===== src/rtl/risc8_pkg.sv =====
// risc8_pkg: opcodes, the ALU-none select code and the sequencer state encoding,
// shared by the sequencer and its testbench-visible behaviour.
package risc8_pkg;
  localparam logic [3:0] OP_LOAD  = 4'b1000;
  localparam logic [3:0] OP_STORE = 4'b1001;
  localparam logic [3:0] OP_BEQ   = 4'b1010;
  localparam logic [3:0] OP_JMP   = 4'b1011;
  localparam logic [3:0] OP_HALT  = 4'b1111;
  localparam logic [3:0] ALU_NONE = 4'b1111;
  typedef enum logic [2:0] {
    S_IDLE, S_FETCH, S_DECODE, S_EXEC, S_MEM, S_WB, S_HALT, S_TRAP
  } state_t;
  function automatic logic is_alu(input logic [3:0] op);
    return !op[3];
  endfunction
endpackage


===== src/rtl/contor_pc.sv =====
// contor_pc: 8-bit program counter with load priority over increment, wrapping at 0xFF.
module contor_pc (
  input  logic       clk,
  input  logic       rst,
  input  logic       inc,
  input  logic       load,
  input  logic [7:0] load_val,
  output logic [7:0] pc
);
  logic [7:0] r_pc;
  always_ff @(posedge clk) begin
    if (rst) r_pc <= '0;
    else if (load) r_pc <= load_val;
    else if (inc) r_pc <= r_pc + 8'd1;
  end
  assign pc = r_pc;
endmodule


===== src/rtl/secventiator.sv =====
// secventiator: fetch/decode/execute sequencer for the risc8 core.
// Define ILLEGAL_TRAP_EN to trap opcodes 1100-1110 instead of retiring them as NOPs.
module secventiator
  import risc8_pkg::*;
(
  input  logic        clk,
  input  logic        rst,
  input  logic        start,
  output logic        imem_req,
  input  logic        imem_ready,
  input  logic [15:0] instr,
  output logic [7:0]  pc,
  output logic [15:0] ir,
  output logic [3:0]  alu_ctrl,
  output logic        reg_write,
  output logic        dmem_req,
  output logic        dmem_we,
  input  logic        dmem_ready,
  input  logic        zero_flag,
  output logic        busy,
  output logic        halted,
  output logic [15:0] retired
);
`ifdef ILLEGAL_TRAP_EN
  localparam state_t ILLEGAL_DST = S_TRAP;
`else
  localparam state_t ILLEGAL_DST = S_FETCH;
`endif
  state_t      r_state, w_nxt;
  logic [15:0] r_ir, r_retired;
  logic [3:0]  r_alu_ctrl, w_op;
  logic        r_imem_req, r_dmem_req, r_dmem_we, r_reg_write, r_busy, r_halted;
  logic        w_fetched, w_take, w_retire;
  assign w_op      = r_ir[15:12];
  assign w_fetched = r_state == S_FETCH && imem_ready;
  assign w_take    = r_state == S_DECODE && (w_op == OP_JMP || (w_op == OP_BEQ && zero_flag));
  assign w_retire  = r_state inside {S_DECODE, S_EXEC, S_MEM, S_WB} && w_nxt inside {S_FETCH, S_HALT};
  always_comb begin
    w_nxt = r_state;
    case (r_state)
      S_IDLE:   w_nxt = start ? S_FETCH : S_IDLE;
      S_FETCH:  w_nxt = imem_ready ? S_DECODE : S_FETCH;
      S_DECODE: w_nxt = (is_alu(w_op) || w_op == OP_BEQ || w_op == OP_JMP) ? S_EXEC :
                        (w_op == OP_LOAD || w_op == OP_STORE) ? S_MEM :
                        w_op == OP_HALT ? S_HALT : ILLEGAL_DST;
      S_EXEC:   w_nxt = is_alu(w_op) ? S_WB : S_FETCH;
      S_MEM:    w_nxt = !dmem_ready ? S_MEM : w_op == OP_LOAD ? S_WB : S_FETCH;
      S_WB:     w_nxt = S_FETCH;
      default:  w_nxt = r_state;
    endcase
  end
  // Outputs are registered from the next state so they line up with r_state.
  always_ff @(posedge clk) begin
    if (rst) begin
      r_state     <= S_IDLE;
      r_ir        <= '0;
      r_retired   <= '0;
      r_imem_req  <= 1'b0;
      r_dmem_req  <= 1'b0;
      r_dmem_we   <= 1'b0;
      r_reg_write <= 1'b0;
      r_alu_ctrl  <= ALU_NONE;
      r_busy      <= 1'b0;
      r_halted    <= 1'b0;
    end else begin
      r_state     <= w_nxt;
      if (w_fetched) r_ir <= instr;
      if (w_retire) r_retired <= r_retired + 16'd1;
      r_imem_req  <= w_nxt == S_FETCH;
      r_dmem_req  <= w_nxt == S_MEM;
      r_dmem_we   <= w_nxt == S_MEM && w_op == OP_STORE;
      r_reg_write <= w_nxt == S_WB;
      r_alu_ctrl  <= (w_nxt == S_EXEC || w_nxt == S_WB) && is_alu(w_op) ? w_op : ALU_NONE;
      r_busy      <= !(w_nxt inside {S_IDLE, S_HALT, S_TRAP});
      r_halted    <= w_nxt == S_HALT || w_nxt == S_TRAP;
    end
  end
  contor_pc u_pc (
    .clk      (clk),
    .rst      (rst),
    .inc      (w_fetched),
    .load     (w_take),
    .load_val (r_ir[7:0]),
    .pc       (pc)
  );
  assign imem_req  = r_imem_req;
  assign ir        = r_ir;
  assign alu_ctrl  = r_alu_ctrl;
  assign reg_write = r_reg_write;
  assign dmem_req  = r_dmem_req;
  assign dmem_we   = r_dmem_we;
  assign busy      = r_busy;
  assign halted    = r_halted;
  assign retired   = r_retired;
endmodule


===== config.mk =====
export PLATFORM = asap7
export DESIGN_NAME = secventiator
export DESIGN_NICKNAME = d
export VERILOG_FILES = /design/src/rtl/risc8_pkg.sv /design/src/rtl/contor_pc.sv /design/src/rtl/secventiator.sv
export SDC_FILE = /design/constraint.sdc
export NUM_CORES = 1
export LEC_CHECK = 0
export ABC_CLOCK_PERIOD_IN_PS = 553
export BUFFER_PORTS_ARGS = -buffer_cell BUFx4_ASAP7_75t_R
export CORE_MARGIN = 2
export CORE_UTILIZATION = 35
export CORNER = BC
export DETAILED_ROUTE_END_ITERATION = 16
export GPL_TIMING_DRIVEN = 0
export PLACE_DENSITY = 0.68
export SLEW_MARGIN = 10
export SYNTH_ARGS = -nofsm -noshare
export SYNTH_HDL_FRONTEND = slang
export SYNTH_SLANG_ARGS = --single-unit

===== constraint.sdc =====
# times in ps, capacitances in fF
create_clock -name clk -period 553 [get_ports clk]
set_clock_uncertainty 15 [all_clocks]
set_input_delay 82.95 -clock clk [delete_from_list [all_inputs] [get_ports clk]]
set_output_delay 82.95 -clock clk [all_outputs]
set_load 1 [all_outputs]

==> results by group, run 1 <==
Global routing
  • Total GRT Usage: 4.72%
  • First-pass GRT wire length: 1.30 mm
  • M3 Track Usage GR: 8.94%
  • GR M4 Demand/Resource: 2.14%
  • Largest net degree at the start of global routing: 18
  • Vias in the first global route: 2565
  • Remaining Overflow, GRT: 0
  • Gr busiest metal: M2
  • GR M2 Demand/Resource: 10.2%

Layout
  • Fin area: 48.3 um^2
  • Final nets: 405
  • Utilization after layout: 46.8%
  • Synth-to-layout area growth: 27.7%
  • Ant diodes: 0
  • Share of layout cells above drive strength 1: 42.4%

Route
  • Routed Antenna Nets: 0
  • Wire per inst: 1.81 um
  • Pre-Repair DR Iteration Count: 4
  • Residual DRC: 0
  • Via count: 2767
  • Final WL: 827 um
  • DR vias/cell: 6.04
  • First DRT Iteration DRCs: 61

Timing
  • Final Hold Violating Endpoints: 0
  • Post-route setup slack: 278 ps
  • Setup tns final: 0 ps
  • Fin crit share: 49.6%
  • Fmax: 3640 MHz
  • Tmin final: 275 ps
  • Unrepaired setup endpoints after global routing: false
  • Worst Tran Pin Value: 45.6 ps
  • Fin Hold WS: 27.5 ps
  • Rel. slew slack: 85.8%
  • Final Max Tran Viols: 0
  • Final Setup Violations: 0

Synthesis
  • Synth Flop Type: DFFHQNx1
  • Mapped Area: 37.8 um^2
  • Post-synth ARST share: 0%
  • Post-Syn Nets: 328
  • Commonest cells in the synthesized netlist: 57 x INVx1, 53 x DFFHQNx1, 26 x NAND2x1, 21 x OA211x2, 15 x NOR2x1
  • Syn avg cell area: 0.124 um^2
  • Seq/Total Area, Yosys: 40.9%
  • Largest cells by area after synthesis: DFFHQNx1 41%, INVx1 6.6%, OA211x2 6.5%
  • Syn Inst Count: 306
  • Yosys warning count: 1
  • Seq cells post-synth: 53
  • Count leader, synth: INVx1
  • Netlist cell types: 32
  • Yosys top cell by area: DFFHQNx1
  • Share of the synthesized area in the top cell type: 40.9%

Setup path
  • CP Capture Type: flip-flop
  • Reg-to-reg endpoint: retired[8]
  • Crit path largest cell delay: 54 ps
  • Most frequent CP cell: AO32x1
  • Crit path max-delay family: compound AO/OA/AOI/OAI gates
  • Critical path type: flip-flop to flip-flop
  • Flop2flop setup slack: 278 ps
  • Worst endpoint required time: 571 ps
  • Crit-path cells: INVx1 -> OR4x1 -> AO32x1 -> AND3x2 -> AO32x1 -> BUFx6f -> AO21x1 -> AOI21x1
  • CP max stage cell: DFFHQNx1
  • Critical R2R Launch: r_state[1]
  • Worst-path fanout max: 10
  • Bufs and invs on worst path: 2
  • Critical Path Source Type: flip-flop
  • Worst r2r path cells: 8
  • Worst EP arrival: 292 ps

Pwr
  • Max VDD drop: 2.01 mV
  • PwrDens: 6970 nW/um^2
  • Leakage Power: 31.8 nW

Placement
  • DP Area: 47.1 um^2
  • Number of I/O port buffers: 70
  • Pre-CTS WS: 245 ps
  • Post-detail-place hpwl: 667 um
  • Final Wtd Congestion: 0.546

Worst hold path
  • Min-Delay Path Class: flip-flop to flip-flop
  • Hold depth: 1
  • Hold Crit Endpoint: retired[10]
  • Hold wc startpoint: retired[10]

Job
  • Max-Cap Viols: 0

Outcome
  • Status: complete, no violations

Die
  • Die Area: 207 um^2
  • Die Span Y: 14.4 um
  • Core area: 103 um^2
  • Initial Utilization: 36.7%
  • Die W: 14.4 um
  • Io pins: 72
  • Std cell rows: 37

Clock network
  • Worst-Skew Late Latency: 45 ps
  • Clock slew at reported path FFs: 38 ps
  • CTS tree: done
  • Clk sinks: 53
  • Post-CTS Hold Fix Bufs: 0
  • # resized after CTS: 0
  • CTS buffer count: 5
  • Clk Tree Root Cell: BUFx2
  • Max clock buf depth: 2
  • H-tree levels: 2
  • Post-CTS Repair Setup Buffers: 0
==> stage by stage <==
stage | std cells | total power, mW
finish | 458 | 0.337
global route | 458 | 0.346
CTS | 458 | 0.339
detailed placement | 450 | 0.241
global placement | 450 | 0.241
floorplan | 306 | 0.218
==> state kept, by name, summed over array words and instances, names as in the netlist <==
| register | count |
|---|---|
| imem_req | 1 |
| alu_ctrl | 4 |
| u_pc.pc | 8 |
| retired | 16 |
| reg_write | 1 |
| busy | 1 |
| halted | 1 |
| ir | 16 |
| dmem_req | 1 |
| r_state | 3 |
| dmem_we | 1 |
==> how the worst max path moves through the flow <==
stage          startpoint  cells past startpoint  slack, ps     endpoint
2_1_floorplan  imem_ready                      8        277   retired[4]
3_3_place_gp   imem_ready                      9        245   retired[4]
3_5_place_dp   imem_ready                      9        245   retired[4]
4_1_cts        retired[0]                      7        279  retired[14]
5_1_grt        r_state[1]                      8        270   retired[8]
6_report       r_state[1]                      8        278   retired[8]
==> metal layers <==
metal / wire length [um] / vias to the layer above
M1: - / 1159
M5: 37 / 0
M4: 82 / 43
M2: 329 / 1419
M7: 0 / -
M6: 0 / 0
M3: 378 / 146
==> logic make-up (layout without fill, tap and decap cells) <==
group | count (synthesis) | count (layout) | share of synthesized area [%]
flops | 53 | 53 | 40.9
buf+inv | 77 | 155 | 11.1
simple gates | 99 | 99 | 24.3
compound gates | 73 | 73 | 22.1
xor+xnor | 4 | 4 | 1.70
==> power by group <==
| part | switching, mW | leakage, nW | total, mW | internal [mW] |
|---|---|---|---|---|
| Clock | 0.0505 | 1.00 | 0.102 | 0.0511 |
| Sequential | 0.00646 | 8.54 | 0.162 | 0.155 |
| Combinational | 0.0356 | 22.3 | 0.0731 | 0.0375 |
==> cell usage in the layout (no fill, tap or decap), types with 3 or more instances in the layout <==
cell type  synthesis  routed
AND2x2            13      13
AND3x1            12      12
AO21x1            14      14
AOI211x1           4       4
AOI21x1            4       4
BUFx2             14      19
BUFx4              0      70
BUFx6f             3       3
DFFHQNx1          53      53
INVx1             57      57
NAND2x1           26      26
NOR2x1            15      15
OA211x2           21      21
OA21x2            14      14
OAI21x1            9       9
OR3x1             12      12
OR3x2              3       3
OR4x1              3       3
OR4x2              3       3
OR5x1              4       4
XNOR2x2            4       4
==> final cells by class <==
class | count | area (um^2)
plain buffers | 19 | 1.63
clock buffers | 7 | 1.04
clock inverters | 1 | 0.117
fillers | 558 | 54.8
inverters | 58 | 2.55
multi-input cells | 176 | 18.2
flip-flops and latches | 53 | 15.5
well taps | 74 | 2.16
repair buffers | 70 | 7.14
(Power assumes the default switching activity.)
==> inputs of run 2 (changes only) <==
--- a/config.mk
+++ b/config.mk
@@ -5,7 +5,8 @@
 export SDC_FILE = /design/constraint.sdc
 export NUM_CORES = 1
 export LEC_CHECK = 0
-export ABC_CLOCK_PERIOD_IN_PS = 553
+export ABC_AREA = 1
+export ABC_CLOCK_PERIOD_IN_PS = 240
 export BUFFER_PORTS_ARGS = -buffer_cell BUFx4_ASAP7_75t_R
 export CORE_MARGIN = 2
 export CORE_UTILIZATION = 35
==> constraint.sdc (replaced) <==
# times in ps, capacitances in fF
create_clock -name clk -period 240 [get_ports clk]
set_clock_uncertainty 15 [all_clocks]
set_input_delay 36 -clock clk [delete_from_list [all_inputs] [get_ports clk]]
set_output_delay 36 -clock clk [all_outputs]
set_load 1 [all_outputs]
==> results by group, run 2 <==
Setup path
  • Critical Path Source Type: flip-flop (unchanged)
  • Levels on crit path: 13 (was 8)
  • Worst r2r path cells: 13 (was 8)
  • Worst EP arrival: 256 ps (was 292 ps)
  • Worst-path fanout max: 7 (was 10)
  • Crit-path cells: BUFx6f -> NAND2x2 -> INVx2 -> NAND2x2 -> INVx2 -> NOR2x2 -> NOR2x2 -> AOI21x1 -> NAND2x2 -> AOI21x1 -> BUFx4f -> NAND2x2 -> AOI21x1 (was INVx1 -> OR4x1 -> AO32x1 -> AND3x2 -> AO32x1 -> BUFx6f -> AO21x1 -> AOI21x1)
  • CP Capture Type: flip-flop (unchanged)
  • Crit path largest cell delay: 40 ps (was 54 ps)
  • Critical path type: flip-flop to flip-flop (unchanged)
  • Worst endpoint required time: 258 ps (was 571 ps)
  • Bufs and invs on worst path: 4 (was 2)
  • Crit path max-delay family: simple AND/OR/NAND/NOR gates (was compound AO/OA/AOI/OAI gates)
  • CP max stage cell: DFFHQNx1 (unchanged)
  • Most frequent CP cell: NAND2x2 (was AO32x1)

Route
  • DR vias/cell: 5.65 (was 6.04)
  • First DRT Iteration DRCs: 65 (was 61)
  • Final WL: 937 um (was 827 um)
  • Routed Antenna Nets: 0 (unchanged)
  • Wire per inst: 1.65 um (was 1.81 um)
  • Via count: 3203 (was 2767)
  • Pre-Repair DR Iteration Count: 4 (unchanged)
  • Residual DRC: 0 (unchanged)

Global routing
  • Vias in the first global route: 3054 (was 2565)
  • Total GRT Usage: 4.77% (was 4.72%)
  • First-pass GRT wire length: 1.50 mm (was 1.30 mm)
  • Largest net degree at the start of global routing: 17 (was 18)
  • Remaining Overflow, GRT: 0 (unchanged)

Timing
  • Post-route setup slack: 1.97 ps (was 278 ps)
  • Unrepaired setup endpoints after global routing: true (was false)
  • Final Setup Violations: 0 (unchanged)
  • Worst Tran Pin Value: 55.3 ps (was 45.6 ps)
  • Fin crit share: 99.2% (was 49.6%)
  • Fmax: 4200 MHz (was 3640 MHz)
  • Tmin final: 238 ps (was 275 ps)
  • Final Hold Violating Endpoints: 0 (unchanged)
  • Setup tns final: 0 ps (unchanged)
  • Rel. slew slack: 82.7% (was 85.8%)
  • Final Max Tran Viols: 0 (unchanged)

Clock network
  • Worst-Skew Late Latency: 45 ps (about the same)
  • CTS buffer count: 5 (unchanged)
  • Clk Tree Root Cell: BUFx4 (was BUFx2)
  • Max clock buf depth: 2 (unchanged)
  • Clk sinks: 53 (unchanged)
  • H-tree levels: 2 (unchanged)
  • Clock slew at reported path FFs: 23 ps (was 38 ps)
  • CTS tree: done (unchanged)

Synthesis
  • Syn avg cell area: 0.123 um^2 (was 0.124 um^2)
  • Yosys warning count: 1 (unchanged)
  • Synth Flop Type: DFFHQNx1 (unchanged)
  • Largest cells by area after synthesis: DFFHQNx1 33%, NAND2x1 11%, OA21x2 8.8% (was DFFHQNx1 41%, INVx1 6.6%, OA211x2 6.5%)
  • Commonest cells in the synthesized netlist: 64 x INVx1, 56 x NAND2x1, 53 x DFFHQNx1, 40 x OA21x2, 30 x NOR2x1 (was 57 x INVx1, 53 x DFFHQNx1, 26 x NAND2x1, 21 x OA211x2, 15 x NOR2x1)
  • Mapped Area: 46.6 um^2 (was 37.8 um^2)
  • Post-synth ARST share: 0% (unchanged)
  • Seq cells post-synth: 53 (unchanged)
  • Post-Syn Nets: 401 (was 328)
  • Yosys top cell by area: DFFHQNx1 (unchanged)
  • Netlist cell types: 29 (was 32)
  • Share of the synthesized area in the top cell type: 33.2% (was 40.9%)
  • Seq/Total Area, Yosys: 33.2% (was 40.9%)
  • Syn Inst Count: 379 (was 306)
  • Count leader, synth: INVx1 (unchanged)

Placement
  • Final Wtd Congestion: 0.534 (was 0.546)
  • Post-detail-place hpwl: 743 um (was 667 um)
  • Pre-CTS WS: -18.6 ps (was 245 ps)
  • Number of I/O port buffers: 70 (unchanged)
  • Placed Instances: 533 (was 450)

Pwr
  • Gate power share: 31.6% (was 21.7%)
  • NetSw: 0.267 mW (was 0.0926 mW)
  • PwrDens: 14800 nW/um^2 (was 6970 nW/um^2)
  • Leakage Power: 42.6 nW (was 31.8 nW)
  • Max VDD drop: 4.03 mV (was 2.01 mV)
  • Pint: 0.623 mW (was 0.244 mW)
  • Switching portion of total power: 30.0% (was 27.5%)
  • Clk network pwr share: 25.9% (was 30.2%)
  • Reg power frac: 42.5% (was 48.1%)
  • Total power: 0.890 mW (was 0.337 mW)

Layout
  • Utilization after layout: 46.3% (was 46.8%)
  • Final nets: 504 (was 405)
  • Share of layout cells above drive strength 1: 44.5% (was 42.4%)
  • Synth-to-layout area growth: 29.0% (was 27.7%)
  • Ant diodes: 0 (unchanged)
  • Non-filler cells, final: 567 (was 458)
  • Highest-count cells in the layout ignoring fill and taps: 75 x BUFx4, 62 x INVx1, 54 x NAND2x1, 51 x DFFHQNx1, 40 x OA21x2 (was 70 x BUFx4, 57 x INVx1, 53 x DFFHQNx1, 26 x NAND2x1, 21 x OA211x2)
  • Most common cell after layout, fill and taps aside: BUFx4 (unchanged)

Job
  • Max-Cap Viols: 0 (unchanged)

Worst hold path
  • Hold depth: 3 (was 1)
  • Min-Delay Path Class: input pin to flip-flop (was flip-flop to flip-flop)

Die
  • Die W: 15.5 um (was 14.4 um)
  • Std cell rows: 42 (was 37)
  • Die Area: 241 um^2 (was 207 um^2)
  • Initial Utilization: 35.9% (was 36.7%)
  • Io pins: 72 (unchanged)
  • Die Span Y: 15.5 um (was 14.4 um)
  • Core area: 130 um^2 (was 103 um^2)

Outcome
  • Status: complete, no violations (unchanged)
run 2: cell count changes after synthesis, sizes merged, moves of 5 or more:
cell and change:
AO21 -9, XOR2 +13, INV +14, NAND2 +39, OR3 -14, NAND3 +9, NOR2 +21, OA21 +26
OAI21 +7, OA211 -21, AOI21 +23, AND2 -5, AND3 -7
run 2: power groups by stage:
stage	Clock [mW]	Combinational [mW]	Sequential [mW]
5_1_grt	0.246	0.296	0.380
4_1_cts	0.236	0.256	0.379
3_5_place_dp	0	0.251	0.393
6_report	0.230	0.281	0.379
3_3_place_gp	0	0.250	0.393
2_1_floorplan	0	0.188	0.392
run 2: cells by family after synthesis:
| logic type | after synthesis | share of synthesized area (%) |
|---|---|---|
| buffers and inverters | 89 | 11.0 |
| and+or+nand+nor | 132 | 29.2 |
| DFF | 53 | 33.2 |
| xor gates and xnor gates | 14 | 4.85 |
| AOI/OAI and AO/OA | 91 | 21.7 |
run 2: worst paths after layout:
kind | start | end | slack (ps)
hold / removal | instr[0] | ir[0] | 3
setup / recovery | r_state[1] | retired[6] | 2
hold reg to reg | ir[12] | alu_ctrl[0] | 28
setup reg to reg | r_state[1] | retired[6] | 2
run 2: cell type report:
type	instances	area, um^2
Clock inverter	1	0.0729
Tap cell	84	2.45
Clock buffer	7	1.06
Multi-Input combinational cell	237	26.2
Buffer	17	1.84
Sequential cell	53	15.5
Inverter	72	3.37
Fill cell	672	69.7
Timing Repair Buffer	96	9.61
run 2: worst register-to-register path, stage by stage (launching register included):
cell and delay [ps]:
DFFHQNx1 40, BUFx6f 19, NAND2x2 16, INVx2 9, NAND2x2 11, INVx2 7
NOR2x2 9, NOR2x2 12, AOI21x1 17, NAND2x2 10, AOI21x1 19, BUFx4f 26
NAND2x2 8, AOI21x1 8
run 2: per-layer routing:
| metal | routed length [um] | share of wire (%) | up-vias | global-route usage, % |
|---|---|---|---|---|
| M7 | 0 | 0 | - | 0 |
| M6 | 0 | 0 | 0 | 0 |
| M5 | 35 | 3.7 | 0 | 1.57 |
| M4 | 82 | 8.8 | 40 | 2.60 |
| M3 | 438 | 47 | 131 | 8.90 |
| M2 | 381 | 41 | 1660 | 10.3 |
| M1 | - | - | 1372 | - |
run 2: repair_timing:
| action | in CTS | in global routing |
|---|---|---|
| gates cloned | 0 | 2 |
| gates resized for setup | 1 | 12 |
| pin swaps | 3 | 14 |
| setup buffers | 2 | 21 |
| endpoints found under the hold margin | 5 | 0 |
| hold buffers | 1 | 0 |
| setup endpoints to repair | 11 | 18 |
run 2: through the flow:
stage / area (um^2) / hold slack, ps
2_1_floorplan: 46.6 / 25.7
3_3_place_gp: 56.2 / 27.0
3_5_place_dp: 56.2 / 29.0
4_1_cts: 57.7 / 2.20
5_1_grt: 60.1 / 0.897
6_report: 60.1 / 3.39
==> inputs of run 3 (changes only) <==
--- a/config.mk
+++ b/config.mk
@@ -5,7 +5,6 @@
 export SDC_FILE = /design/constraint.sdc
 export NUM_CORES = 1
 export LEC_CHECK = 0
-export ABC_AREA = 1
 export ABC_CLOCK_PERIOD_IN_PS = 240
 export BUFFER_PORTS_ARGS = -buffer_cell BUFx4_ASAP7_75t_R
 export CORE_MARGIN = 2
@@ -13,7 +12,7 @@
 export CORNER = BC
 export DETAILED_ROUTE_END_ITERATION = 16
 export GPL_TIMING_DRIVEN = 0
-export PLACE_DENSITY = 0.68
+export PLACE_DENSITY = 0.7
 export SLEW_MARGIN = 10
 export SYNTH_ARGS = -nofsm -noshare
 export SYNTH_HDL_FRONTEND = slang
==> results by group, run 3 (synthesis gave the netlist of run 1 again) <==
Clock network
  • Clk sinks: 53 (unchanged)
  • Worst-Skew Late Latency: 46 ps (was 45 ps)
  • Clock slew at reported path FFs: 41 ps (was 23 ps)
  • Max clock buf depth: 2 (unchanged)
  • CTS buffer count: 5 (unchanged)
  • CTS tree: done (unchanged)
  • H-tree levels: 2 (unchanged)
  • Clk Tree Root Cell: BUFx2 (was BUFx4)

Layout
  • Area taken by multi-input logic gates: 18.6 um^2 (was 26.2 um^2)
  • Highest-count cells in the layout ignoring fill and taps: 70 x BUFx4, 55 x INVx1, 48 x DFFHQNx1, 34 x BUFx2, 32 x BUFx3 (was 75 x BUFx4, 62 x INVx1, 54 x NAND2x1, 51 x DFFHQNx1, 40 x OA21x2)
  • Register Area: 15.5 um^2 (about the same)
  • Most common cell after layout, fill and taps aside: BUFx4 (unchanged)
  • Final nets: 458 (was 504)
  • Utilization after layout: 52.2% (was 46.3%)
  • Fin area: 53.8 um^2 (was 60.1 um^2)
  • Ant diodes: 0 (unchanged)
  • Layout fillers: 543 (was 672)
  • Share of layout cells above drive strength 1: 52.4% (was 44.5%)
  • Synth-to-layout area growth: 42.3% (was 29.0%)

Route
  • Routed M3 length: 451 um (was 438 um)
  • Routed Antenna Nets: 0 (unchanged)
  • First DRT Iteration DRCs: 75 (was 65)
  • Via count: 3044 (was 3203)
  • DR WL M4: 72 um (was 82 um)
  • DR vias/cell: 5.96 (was 5.65)
  • DRT M2 WL: 361 um (was 381 um)
  • Wire per inst: 1.80 um (was 1.65 um)
  • Residual DRC: 0 (unchanged)
  • Final WL: 922 um (was 937 um)
  • Pre-Repair DR Iteration Count: 3 (was 4)

Setup path
  • Critical path type: flip-flop to flip-flop (unchanged)
  • Reg-to-reg endpoint: retired[1] (was retired[6])
  • CP max stage cell: DFFHQNx1 (unchanged)
  • Critical R2R Launch: r_state[2] (was r_state[1])
  • Worst r2r path cells: 9 (was 13)
  • Worst endpoint required time: 270 ps (was 258 ps)
  • Flop2flop setup slack: -16 ps (was 2 ps)
  • Crit-path cells: BUFx6f -> INVx2 -> OR4x1 -> AO32x1 -> AND3x4 -> AO32x2 -> BUFx6f -> AO21x1 -> OA211x2 (was BUFx6f -> NAND2x2 -> INVx2 -> NAND2x2 -> INVx2 -> NOR2x2 -> NOR2x2 -> AOI21x1 -> NAND2x2 -> AOI21x1 -> BUFx4f -> NAND2x2 -> AOI21x1)
  • Crit path largest cell delay: 45 ps (was 40 ps)
  • Critical Path Source Type: flip-flop (unchanged)
  • Most frequent CP cell: BUFx6f (was NAND2x2)
  • Crit path max-delay family: compound AO/OA/AOI/OAI gates (was simple AND/OR/NAND/NOR gates)
  • Bufs and invs on worst path: 3 (was 4)
  • CP Capture Type: flip-flop (unchanged)
  • Worst-path fanout max: 4 (was 7)
  • Worst EP arrival: 286 ps (was 256 ps)

Timing
  • Final Hold Violating Endpoints: 0 (unchanged)
  • Unrepaired setup endpoints after global routing: true (unchanged)
  • Fin crit share: 107% (was 99.2%)
  • Setup tns final: -214 ps (was 0 ps)
  • Post-route setup slack: -16.4 ps (was 1.97 ps)
  • Rel. slew slack: 86.9% (was 82.7%)
  • Final Max Tran Viols: 0 (unchanged)
  • Tmin final: 256 ps (was 238 ps)
  • Final Setup Violations: 20 (was 0)
  • Worst Tran Pin Value: 42.0 ps (was 55.3 ps)
  • Fmax: 3900 MHz (was 4200 MHz)

Worst hold path
  • Hold depth: 3 (unchanged)
  • Hold wc startpoint: rst (was instr[0])
  • Hold Crit Endpoint: retired[6] (was ir[0])
  • Min-Delay Path Class: input pin to flip-flop (unchanged)

Global routing
  • Largest net degree at the start of global routing: 19 (was 17)
  • Gr busiest metal: M2 (unchanged)
  • M3 Track Usage GR: 10.6% (was 8.90%)
  • Total GRT Usage: 5.19% (was 4.77%)
  • First-pass GRT wire length: 1.42 mm (was 1.50 mm)
  • GR M4 Demand/Resource: 2.03% (was 2.60%)
  • Vias in the first global route: 2815 (was 3054)
  • Remaining Overflow, GRT: 0 (unchanged)
  • GR M2 Demand/Resource: 10.9% (was 10.3%)

Placement
  • DP Area: 47.2 um^2 (was 56.2 um^2)
  • Number of I/O port buffers: 70 (unchanged)
  • Final Wtd Congestion: 0.538 (was 0.534)
  • Post-detail-place hpwl: 661 um (was 743 um)

Pwr
  • Max VDD drop: 4.93 mV (was 4.03 mV)
  • Total power: 0.826 mW (was 0.890 mW)
  • Leakage Power: 38.0 nW (was 42.6 nW)
  • PwrDens: 15300 nW/um^2 (was 14800 nW/um^2)

Die
  • Die Area: 207 um^2 (was 241 um^2)
  • Core area: 103 um^2 (was 130 um^2)
  • Die Span Y: 14.4 um (was 15.5 um)
  • Die W: 14.4 um (was 15.5 um)
  • Io pins: 72 (unchanged)
  • Initial Utilization: 36.7% (was 35.9%)
  • Std cell rows: 37 (was 42)

Outcome
  • Failing checks: setup timing
  • Status: complete, but fails checks (was complete, no violations)

Job
  • Max-Cap Viols: 0 (unchanged)
## run 3: changes by cell type in the layout (fill, tap and decap cells not counted), sizes merged, moves of 7 or more
cell / change
NAND3: -9
XOR2: -13
OA211: +21
NOR2: -21
INV: -14
BUF: +28
NAND2: -39
AO21: +9
OA21: -26
AND3: +7
OR3: +14
AOI21: -23
OAI21: -7
## run 3: worst reg2reg max path, delay by kind of cell (launching register included)
| family | cells | stage delay, ps |
|---|---|---|
| flops | 1 | 45 |
| buf+inv | 3 | 40 |
| compound gates | 4 | 101 |
| simple gates | 2 | 56 |
## run 3: metrics by stage
stage,instances,hold slack [ps],worst slack (ps)
floorplan,306,23.9,-20.5
global placement,450,25.7,-28.6
detailed placement,450,25.7,-30.1
CTS,498,1.22,-17.1
global route,511,0.503,-19.5
finish,511,1.37,-16.4
## run 3: layer usage
metal  vias to the layer above  share of wire (%)
M4                          44                7.8
M3                         140                 49
M2                        1595                 39
M5                           0                4.0
M6                           0                  0
M7                           -                  0
M1                        1265                  -
## run 3: worst max-delay path by stage
stage                    start          end  slack, ps  cells after the start
floorplan           retired[0]  retired[14]        -21                      7
global placement    retired[0]  retired[14]        -29                      7
detailed placement  retired[0]  retired[14]        -30                      7
CTS                 retired[0]  retired[15]        -17                      8
global route            ir[13]  retired[11]        -19                      9
finish              r_state[2]   retired[1]        -16                      9
## run 3: cell type report
cell class / count / share of cell area (%)
Clock buffer: 6 / 1.49
Clock inverter: 2 / 0.786
Tap cell: 74 / 4.01
Sequential cell: 53 / 28.9
Timing Repair Buffer: 124 / 22.3
Multi-Input combinational cell: 176 / 34.7
Buffer: 18 / 3.06
Inverter: 58 / 4.80
## run 3: repair_timing
item / CTS / global route
pin swaps: 9 / 18
gates resized for setup: 7 / 15
endpoints found under the setup margin: 18 / 29
hold endpoints to repair: 23 / 0
hold buffers: 18 / 0
cloned: 1 / 1
setup buffers: 21 / 13
## run 3: where the power goes
part | switching [mW] | total [mW] | internal (mW)
Combinational | 0.100 | 0.237 | 0.136
Clock | 0.123 | 0.216 | 0.0937
Sequential | 0.0137 | 0.373 | 0.359
